`config.mk`:
```
export PLATFORM = ihp-sg13g2
export DESIGN_NAME = sar_search_ctrl
export DESIGN_NICKNAME = d
export VERILOG_FILES = /design/src/rtl/sar_pkg.sv /design/src/rtl/sar_settle_cnt.sv /design/src/rtl/sar_search_ctrl.sv
export SDC_FILE = /design/constraint.sdc
export NUM_CORES = 1
export LEC_CHECK = 0
export BUFFER_PORTS_ARGS = -buffer_cell sg13g2_buf_1
export CELL_PAD_IN_SITES_DETAIL_PLACEMENT = 1
export CELL_PAD_IN_SITES_GLOBAL_PLACEMENT = 1
export CORE_AREA = 24 24 111 114
export DETAILED_ROUTE_END_ITERATION = 10
export DIE_AREA = 0 0 135 138
export GPL_ROUTABILITY_DRIVEN = 0
export GPL_TIMING_DRIVEN = 0
export PLACE_DENSITY = 0.81
export SYNTH_ARGS = -nofsm -noshare
export SYNTH_HDL_FRONTEND = slang
export SYNTH_SLANG_ARGS = --single-unit
```
`constraint.sdc`:
```
create_clock -name clk -period 1.5 [get_ports clk]
set_input_delay 0.075 -clock clk [delete_from_list [all_inputs] [get_ports clk]]
set_output_delay 0.075 -clock clk [all_outputs]
set_load 0.05 [all_outputs]
```
`src/rtl/sar_pkg.sv`:
```
// Shared definitions for the successive-approximation search controller.
//   sar_state_e   : controller state encoding (idle, trial in progress, done pulse)
//   SETTLE_MAX    : largest supported per-trial settle wait
//   SETTLE_W      : settle counter width, sized to hold SETTLE_MAX
//   sar_width_ok  : legal code-width range check used at elaboration
package sar_pkg;

    typedef enum logic [1:0] {
        ST_IDLE,
        ST_TRIAL,
        ST_DONE
    } sar_state_e;

    localparam int unsigned SETTLE_MAX = 15;
    localparam int unsigned SETTLE_W   = $clog2(SETTLE_MAX + 1);

    function automatic bit sar_width_ok(input int unsigned w);
        return (w >= 2) && (w <= 16);
    endfunction

endpackage

```
`src/rtl/sar_settle_cnt.sv`:
```
// Loadable down-counter pacing the settle wait of each trial.
//   clk      : clock
//   rst      : synchronous active-high reset (count to zero)
//   load     : load load_val (has priority over dec)
//   load_val : value to load
//   dec      : decrement by one; holds at zero
//   cnt      : current count
//   zero     : count equals zero
module sar_settle_cnt #(
    parameter int unsigned CNT_W = 4
) (
    input  logic             clk,
    input  logic             rst,
    input  logic             load,
    input  logic [CNT_W-1:0] load_val,
    input  logic             dec,
    output logic [CNT_W-1:0] cnt,
    output logic             zero
);

    logic [CNT_W-1:0] cnt_q;
    logic [CNT_W-1:0] cnt_d;

    always_comb begin
        cnt_d = cnt_q;
        if (load) begin
            cnt_d = load_val;
        end else if (dec && (cnt_q != '0)) begin
            cnt_d = cnt_q - CNT_W'(1);
        end
    end

    always_ff @(posedge clk) begin
        if (rst) begin
            cnt_q <= '0;
        end else begin
            cnt_q <= cnt_d;
        end
    end

    assign cnt  = cnt_q;
    assign zero = (cnt_q == '0);

endmodule

```
`src/rtl/sar_search_ctrl.sv`:
```
// Successive-approximation search controller. Drives a WIDTH-bit trial code y to an external
// DAC/comparator, waits SETTLE cycles per trial, and resolves one bit per trial MSB-first from
// cmp_hi. The final code is the largest code for which the comparator stayed low.
// Optional feature macro: SAR_EARLY_EXIT_EN adds cmp_eq; an exact match ends the search early.
//   clk     : clock, all logic on posedge
//   rst     : synchronous active-high reset
//   start   : begin conversion (accepted only in idle)
//   abort   : cancel conversion, back to idle, no done (wins over start)
//   cmp_eq  : comparator equality flag (only with SAR_EARLY_EXIT_EN)
//   cmp_hi  : comparator, 1 = trial code above analog input
//   y       : trial code to DAC; holds the result while idle
//   x       : bit index under trial
//   result  : final code, held until the next conversion completes
//   busy    : conversion in progress, including the done cycle
//   done    : one-cycle pulse, result valid in the same cycle
module sar_search_ctrl
    import sar_pkg::*;
#(
    parameter int unsigned WIDTH  = 10,
    parameter int unsigned SETTLE = 0,
    parameter int unsigned IDX_W  = $clog2(WIDTH)
) (
    input  logic             clk,
    input  logic             rst,
    input  logic             start,
    input  logic             abort,
`ifdef SAR_EARLY_EXIT_EN
    input  logic             cmp_eq,
`endif
    input  logic             cmp_hi,
    output logic [WIDTH-1:0] y,
    output logic [IDX_W-1:0] x,
    output logic [WIDTH-1:0] result,
    output logic             busy,
    output logic             done
);

    if (!sar_width_ok(WIDTH) || (SETTLE > SETTLE_MAX)) begin : g_bad_param
        $error("sar_search_ctrl: WIDTH must be 2..16 and SETTLE 0..15");
    end

    localparam logic [WIDTH-1:0]    ONE      = WIDTH'(1);
    localparam logic [WIDTH-1:0]    MSB_MASK = ONE << (WIDTH - 1);
    localparam logic [IDX_W-1:0]    X_MSB    = IDX_W'(WIDTH - 1);
    localparam logic [SETTLE_W-1:0] SETTLE_V = SETTLE_W'(SETTLE);

    sar_state_e       state_q, state_d;
    logic [WIDTH-1:0] y_q, y_d;
    logic [IDX_W-1:0] x_q, x_d;
    logic [WIDTH-1:0] result_q, result_d;

    logic                cnt_load;
    logic                cnt_dec;
    logic                cnt_zero;
    logic [SETTLE_W-1:0] cnt_val;
    logic                eq_hit;
    logic [WIDTH-1:0]    bit_mask;
    logic [WIDTH-1:0]    y_trial;

    sar_settle_cnt #(
        .CNT_W (SETTLE_W)
    ) u_settle_cnt (
        .clk      (clk),
        .rst      (rst),
        .load     (cnt_load),
        .load_val (SETTLE_V),
        .dec      (cnt_dec),
        .cnt      (cnt_val),
        .zero     (cnt_zero)
    );

`ifdef SAR_EARLY_EXIT_EN
    assign eq_hit = cmp_eq;
`else
    assign eq_hit = 1'b0;
`endif

    // One-hot mask of the bit under trial.
    assign bit_mask = ONE << x_q;

    always_comb begin
        state_d  = state_q;
        y_d      = y_q;
        x_d      = x_q;
        result_d = result_q;
        cnt_load = 1'b0;
        cnt_dec  = 1'b0;
        y_trial  = cmp_hi ? (y_q & ~bit_mask) : y_q;

        unique case (state_q)
            ST_IDLE: begin
                if (!abort && start) begin
                    y_d      = MSB_MASK;
                    x_d      = X_MSB;
                    cnt_load = 1'b1;
                    state_d  = ST_TRIAL;
                end
            end
            ST_TRIAL: begin
                if (abort) begin
                    // Return y to the last good result so the idle invariant holds.
                    y_d     = result_q;
                    x_d     = '0;
                    state_d = ST_IDLE;
                end else if (!cnt_zero) begin
                    cnt_dec = 1'b1;
                end else if (eq_hit) begin
                    // Exact match: current trial bit stays set, lower bits are already zero.
                    result_d = y_q;
                    state_d  = ST_DONE;
                end else if (x_q != '0) begin
                    y_d      = y_trial | (bit_mask >> 1);
                    x_d      = x_q - IDX_W'(1);
                    cnt_load = 1'b1;
                end else begin
                    y_d      = y_trial;
                    result_d = y_trial;
                    state_d  = ST_DONE;
                end
            end
            ST_DONE: begin
                state_d = ST_IDLE;
            end
            default: begin
                state_d = ST_IDLE;
            end
        endcase
    end

    always_ff @(posedge clk) begin
        if (rst) begin
            state_q  <= ST_IDLE;
            y_q      <= '0;
            x_q      <= '0;
            result_q <= '0;
        end else begin
            state_q  <= state_d;
            y_q      <= y_d;
            x_q      <= x_d;
            result_q <= result_d;
        end
    end

    assign y      = y_q;
    assign x      = x_q;
    assign result = result_q;
    assign busy   = (state_q != ST_IDLE);
    assign done   = (state_q == ST_DONE);

    logic unused_cnt;
    assign unused_cnt = ^cnt_val;

endmodule

```
==> results.yml, run 1 <==
grt:
  grt_pass1_vias: 1884
  antenna_found_initial: 0
  grt_max_degree: 9
  grt_overflow_total: 0
  grt_usage_pct: 6.02
  grt_pass1_wl_microns: 12300
floorplanning:
  start_util_pct: 43.6
  die_area_sq_um: 18600
  die_y_microns: 138
  num_rows: 23
  die_x_microns: 135
  fp.coreArea_sq_um: 7550
  taps: 0
  ios: 31
power:
  peakVddDrop_mv: 3.50
  p_total_mw: 1.69
  p_per_area_nw_per_um2: 429
  p_leak_nw: 208
route:
  vias_per_cell: 5.95
  vias: 1784
  drtIter0Drc: 144
  dr.pass1.iters: 4
  drt_wl_total_microns: 7660
  ant_nets: 0
  wl_per_cell_microns: 25.5
  drc_errors: 0
synth:
  syn_inst: 218
  yosysWarnings: 1
  synth_top_area_cell: "dfrbpq_1"
  netlist.area_leader.share_pct: 44.7
  ys_ff_latch: 30
  yosysSeqAreaShare_pct: 44.7
  synth_area_leaders: "dfrbpq_1 45%, nor2_1 4.4%, o21ai_1 4.4%, nand3_1 4.1%, a221oi_1 4.0%"
  syn_area_per_cell_sq_um: 15.1
  syn_area_sq_um: 3290
  synth_cell_types: 29
timing:
  rsz0062_at_grt: "false"
  drv_fanout: 0
  worst_pin_slew_ns: 0.348
  period_share_pct: 90.9
  slew_headroom_pct: 86.1
  hold_viol_final: 0
  whs_ns: 0.0993
  finalSetupViolations: 0
  fmaxAchievable_mhz: 734
  slew_viol_final: 0
  fin_crit_ns: 1.36
  fin_worst_skew_ns: 0.00652
worst_setup_path:
  critical_path.max_stage_delay_ns: 0.23
  crit_arrival_ns: 1.46
  crit_path_start_kind: "flip-flop"
  path_max_fanout: 8
  worstPathRequired_ns: 1.60
  r2r_start: "u_settle_cnt.cnt[0]"
  crit_path_top_delay_cell: "dfrbpq_1"
  crit_buf_inv: 3
  crit_type: "reg2reg"
  r2r_cells: 8
  regToRegSetupSlack_ns: 0.14
  cp_top_family: "simple AND/OR/NAND/NOR gates"
  cp-end-kind: "flip-flop"
  crit_chain: "or4_1 > buf_4 > nor3_2 > nand2_2 > buf_8 > buf_2 > nand2_2 > a21oi_2"
  r2r_end: "result[4]"
  crit_path_frequent_cell: "nand2_2"
cells_and_area:
  nets: 305
  areaGrowthSynthToFinish_pct: 20.0
  drive_above_1_share_pct: 11.0
  fill_cells: 559
  antennaDiodeCount: 0
  utilization_pct: 52.3
job:
  max_cap_viol_count: 0
cts:
  clk_pin_slew_ns: 0.04
  cts_inserted_buffers: 9
  clockBufferDepth: 2
  cts_tree: "built"
  clock-root-buffer: "buf_4"
  h-tree-depth: 3
  clock_latency_ns: 0.23
  cts.sinks: 30
  cts_hold_buf: 0
hold_path:
  hp-class: "in2reg"
  holdPathEnd: "x[1]"
  hold_depth: 3
  hp-start: "rst"
status:
  status: "complete, no violations"
placement:
  numPortBuffers: 28
  dp_hpwl_microns: 6000
## worst max-delay path by stage
stage,to,cells past startpoint,startpoint,slack [ns]
CTS,result[4],8,u_settle_cnt.cnt[0],0.06
global placement,result[3],7,u_settle_cnt.cnt[0],0.13
finish,result[4],8,u_settle_cnt.cnt[0],0.14
detailed placement,result[6],8,u_settle_cnt.cnt[0],-0.12
floorplan,y[6],5,x[2],0.30
global route,y[7],7,u_settle_cnt.cnt[0],0.01
## registers in the layout, summed over array words and instances (netlist names)
name and count:
result 10, y 10, u_settle_cnt.cnt 4, x 4, state_q 2
## layout by cell type, fill, tap and decap left out, types with 6 or more instances in the layout
master / count
a21o_1: 7
a21oi_1: 13
a21oi_2: 7
a221oi_1: 9
and2_1: 6
buf_1: 51
buf_4: 10
dfrbpq_1: 30
inv_1: 12
nand2_1: 10
nand2_2: 10
nand2b_1: 7
nand3_1: 15
nor2_1: 20
nor2b_1: 11
nor3_1: 10
o21ai_1: 16
or2_1: 7
tiehi: 30
## routing by layer
layer   track usage, %  wire (microns)  vias to the layer above
Metal3            8.74            3170                       30
Metal5               0               0                        -
Metal1               -               -                      922
Metal4           0.145             167                        0
Metal2            15.9            4330                      832
## cells in the mapped netlist
cell and count:
buf_1 10, nand2b_1 7, nand4_1 4, or2_1 7, dfrbpq_1 30, nor3_2 1
nor4_1 1, a22oi_1 2, buf_4 1, nand2_1 10, tiehi 1, xnor2_1 3
o21ai_1 16, nand2_2 10, a21o_1 7, a21oi_2 7, nand3_1 15, inv_1 10
a21oi_1 13, a221oi_1 9, nor4_2 2, buf_2 1, nand3b_1 1, nor2_1 20
nor2b_1 11, nor3_1 10, buf_8 1, or4_1 2, and2_1 6
## layout make-up
class                      count  area, sq um  share of cell area [%]
buffer                        13          120                    3.03
clock buffer                   9          131                    3.31
clock inverter                 2         10.9                   0.276
inverter                      10         54.4                    1.38
multi-input combinational    164         1640                    41.5
sequential                    30         1470                    37.2
tie                           30          218                    5.51
timing repair buffer          42          307                    7.76
## logic make-up after synthesis
group | count (synthesis) | share of synthesized area, %
AND/OR/NAND/NOR | 107 | 30.1
AO/OA/AOI/OAI | 54 | 18.4
flip-flops | 30 | 44.7
buffers and inverters | 23 | 5.29
XOR/XNOR | 3 | 1.32
other | 1 | 0.221
## per-stage QoR
stage	instances	setup TNS, ns	area [sq um]	setup WS, ns
5_1_grt	300	0	3950	0.0101
3_3_place_gp	275	0	3710	0.132
3_5_place_dp	287	-0.904	3790	-0.123
2_1_floorplan	247	0	3500	0.302
4_1_cts	300	0	3950	0.0575
6_report	300	0	3950	0.137
## power breakdown
group	internal, mW	total, mW	switching, mW
Sequential	1.10	1.11	0.00834
Clock	0.223	0.414	0.192
Combinational	0.0501	0.173	0.123
## worst reg2reg max path, stage delays in order, from the launching register on
cell and delay (ns):
dfrbpq_1 0.23, or4_1 0.22, buf_4 0.09, nor3_2 0.11
nand2_2 0.16, buf_8 0.13, buf_2 0.16, nand2_2 0.07
a21oi_2 0.05
## what timing repair did
action | 4_1_cts | 5_1_grt
setup buffers | 2 | 0
endpoints found under the setup margin | 8 | 8
gates resized for setup | 0 | 1
pin swaps | 2 | 0
(Power assumes the default switching activity.)
==> inputs of run 2 (changes only) <==
CORE_AREA = 24 24 110 113   (was 24 24 111 114)
CTS_BUF_LIST = sg13g2_buf_8   (was default)
DIE_AREA = 0 0 134 137   (was 0 0 135 138)
PLACE_DENSITY = 0.83   (was 0.81)
==> run 2 against run 1 <==
Power increased by 15%. Via count decreased by 0.50%. Worst hold slack improved by 0.071 ns. Sequential power about the same. Die area decreased by 1.5%. Setup slack improved by 0.0057 ns. Register-to-register slack about the same. First-iteration DRC count decreased by 4.2%. Sequential cell count unchanged. Count of clock-buffer cells in the layout unchanged. Global-route usage increased by 0.18 points. Combinational power about the same. Critical endpoint is now x[1].
==> results.yml, run 2 (synthesis results as in run 1) <==
status:
  status: "complete, no violations"
route:
  vias: 1775
  wl_metal4_microns: 179
  drc_errors: 0
  drtIter0Drc: 138
  wl_metal2_microns: 4230
  wl_per_cell_microns: 25.5
  dr.pass1.iters: 4
  vias_per_cell: 5.82
  dr_wl_metal3_microns: 3370
  ant_nets: 0
  drt_wl_total_microns: 7780
floorplanning:
  start_util_pct: 46.1
  die_area_sq_um: 18400
  fp.coreArea_sq_um: 7150
  die_y_microns: 137
  die_x_microns: 134
  taps: 0
  num_rows: 22
  ios: 31
worst_setup_path:
  crit_path_top_delay_cell: "nor4_2"
  crit_path_start_kind: "flip-flop"
  worstPathRequired_ns: 1.54
  path_max_fanout: 8
  crit_buf_inv: 3
  crit_arrival_ns: 1.40
  critical_path.max_stage_delay_ns: 0.21
  cp_top_family: "buffers and inverters"
  crit_chain: "buf_2 > buf_1 > nor4_2 > buf_1 > nor2_1 > o21ai_1 > o21ai_1 > a21oi_1"
  cp-end-kind: "flip-flop"
  crit_type: "reg2reg"
cts:
  clk_pin_slew_ns: 0.02
  cts_tree: "built"
  h-tree-depth: 3
  clockBufferDepth: 2
  cts_inserted_buffers: 9
  clock_latency_ns: 0.17
  cts_hold_buf: 0
  clock-root-buffer: "buf_8"
  cts.sinks: 30
cells_and_area:
  areaGrowthSynthToFinish_pct: 23.6
  nets: 310
  final_common_cell: "buf_1"
  drive_above_1_share_pct: 11.1
  fill_cells: 502
  mostFrequentLayoutCells: "55 x buf_1, 30 x dfrbpq_1, 30 x tiehi"
  antennaDiodeCount: 0
placement:
  post-place-ws_ns: -0.135
  dp_hpwl_microns: 6100
  numPortBuffers: 28
grt:
  grt_pass1_vias: 1894
  grt_usage_pct: 6.19
  grt_pass1_wl_microns: 12700
  grt_overflow_total: 0
  antenna_found_initial: 0
  grt_max_degree: 9
timing:
  worst_pin_slew_ns: 0.257
  whs_ns: 0.170
  slew_headroom_pct: 89.8
  fin_crit_ns: 1.36
  fin_worst_skew_ns: 0.00248
  drv_fanout: 0
  slew_viol_final: 0
  hold_viol_final: 0
  period_share_pct: 90.5
  finalSetupViolations: 0
  finalSetupTns_ns: 0
  fmaxAchievable_mhz: 737
  rsz0062_at_grt: "false"
  setup_ws_ns: 0.142
power:
  peakVddDrop_mv: 4.67
  combinationalPowerShare_pct: 8.9
  p_leak_nw: 180
  switchingPower_uw: 361
  p_per_area_nw_per_um2: 481
  p_seq_share_pct: 56.8
  p_clk_share_pct: 34.4
  sw_frac_of_total_pct: 18.5
  p_int_mw: 1.59
hold_path:
  hp-class: "in2reg"
job:
  max_cap_viol_count: 0
==> run 2: path summary, 6_finish.rpt <==
| kind | slack, ns | from | end | cells past startpoint |
|---|---|---|---|---|
| worst max-delay path | 0.14 | x[3] | x[1] | 8 |
| worst min register to register | 0.30 | u_settle_cnt.cnt[3] | u_settle_cnt.cnt[3] | 2 |
| worst max register to register | 0.14 | x[3] | x[1] | 8 |
| worst min-delay path | 0.17 | rst | result[1] | 3 |
==> run 2: power by group through the flow <==
| stage | clock, mW | combinational (mW) | sequential [mW] |
|---|---|---|---|
| after floorplan | 0 | 0.0987 | 1.14 |
| after global placement | 0 | 0.157 | 1.12 |
| after detailed placement | 0 | 0.168 | 1.12 |
| after CTS | 0.686 | 0.171 | 1.11 |
| after global routing | 0.724 | 0.192 | 1.11 |
| final | 0.672 | 0.173 | 1.11 |
==> run 2: stage by stage <==
| stage | cell area (sq um) | util, % | std cells | power (mW) |
|---|---|---|---|---|
| after floorplan | 3500 | - | 247 | 1.24 |
| after global placement | 3710 | 51.9 | 275 | 1.28 |
| after detailed placement | 3790 | 53.1 | 287 | 1.29 |
| after CTS | 4030 | 56.4 | 300 | 1.97 |
| after global routing | 4070 | 57.0 | 305 | 2.03 |
| final | 4070 | 57.0 | 305 | 1.96 |
==> run 2: cell type report <==
class / instances / area, sq um / area share (%)
multi-input combinational: 164 / 1640 / 40.3
clock inverter: 2 / 10.9 / 0.267
buffer: 13 / 120 / 2.94
clock buffer: 9 / 212 / 5.22
inverter: 10 / 54.4 / 1.34
timing repair buffer: 47 / 345 / 8.47
tie: 30 / 218 / 5.35
sequential: 30 / 1470 / 36.1
==> run 2: routing by layer <==
| metal | share of wire [%] | vias up | track usage (%) |
|---|---|---|---|
| Metal4 | 2.3 | 0 | 0.220 |
| Metal2 | 54 | 806 | 15.3 |
| Metal5 | 0 | - | 0 |
| Metal1 | - | 932 | - |
| Metal3 | 43 | 37 | 9.84 |
==> run 2: worst register-to-register path, stage delays in order, from the launching register on <==
cell and delay (ns):
dfrbpq_1 0.17, buf_2 0.09, buf_1 0.15, nor4_2 0.21
buf_1 0.18, nor2_1 0.06, o21ai_1 0.17, o21ai_1 0.12
a21oi_1 0.09
==> run 2: what timing repair did <==
action / in CTS / in global routing
resized for setup: 0 / 1
setup endpoints to repair: 8 / 10
endpoints found under the hold margin: 0 / 0
pin swaps: 2 / 1
setup buffers: 2 / 5
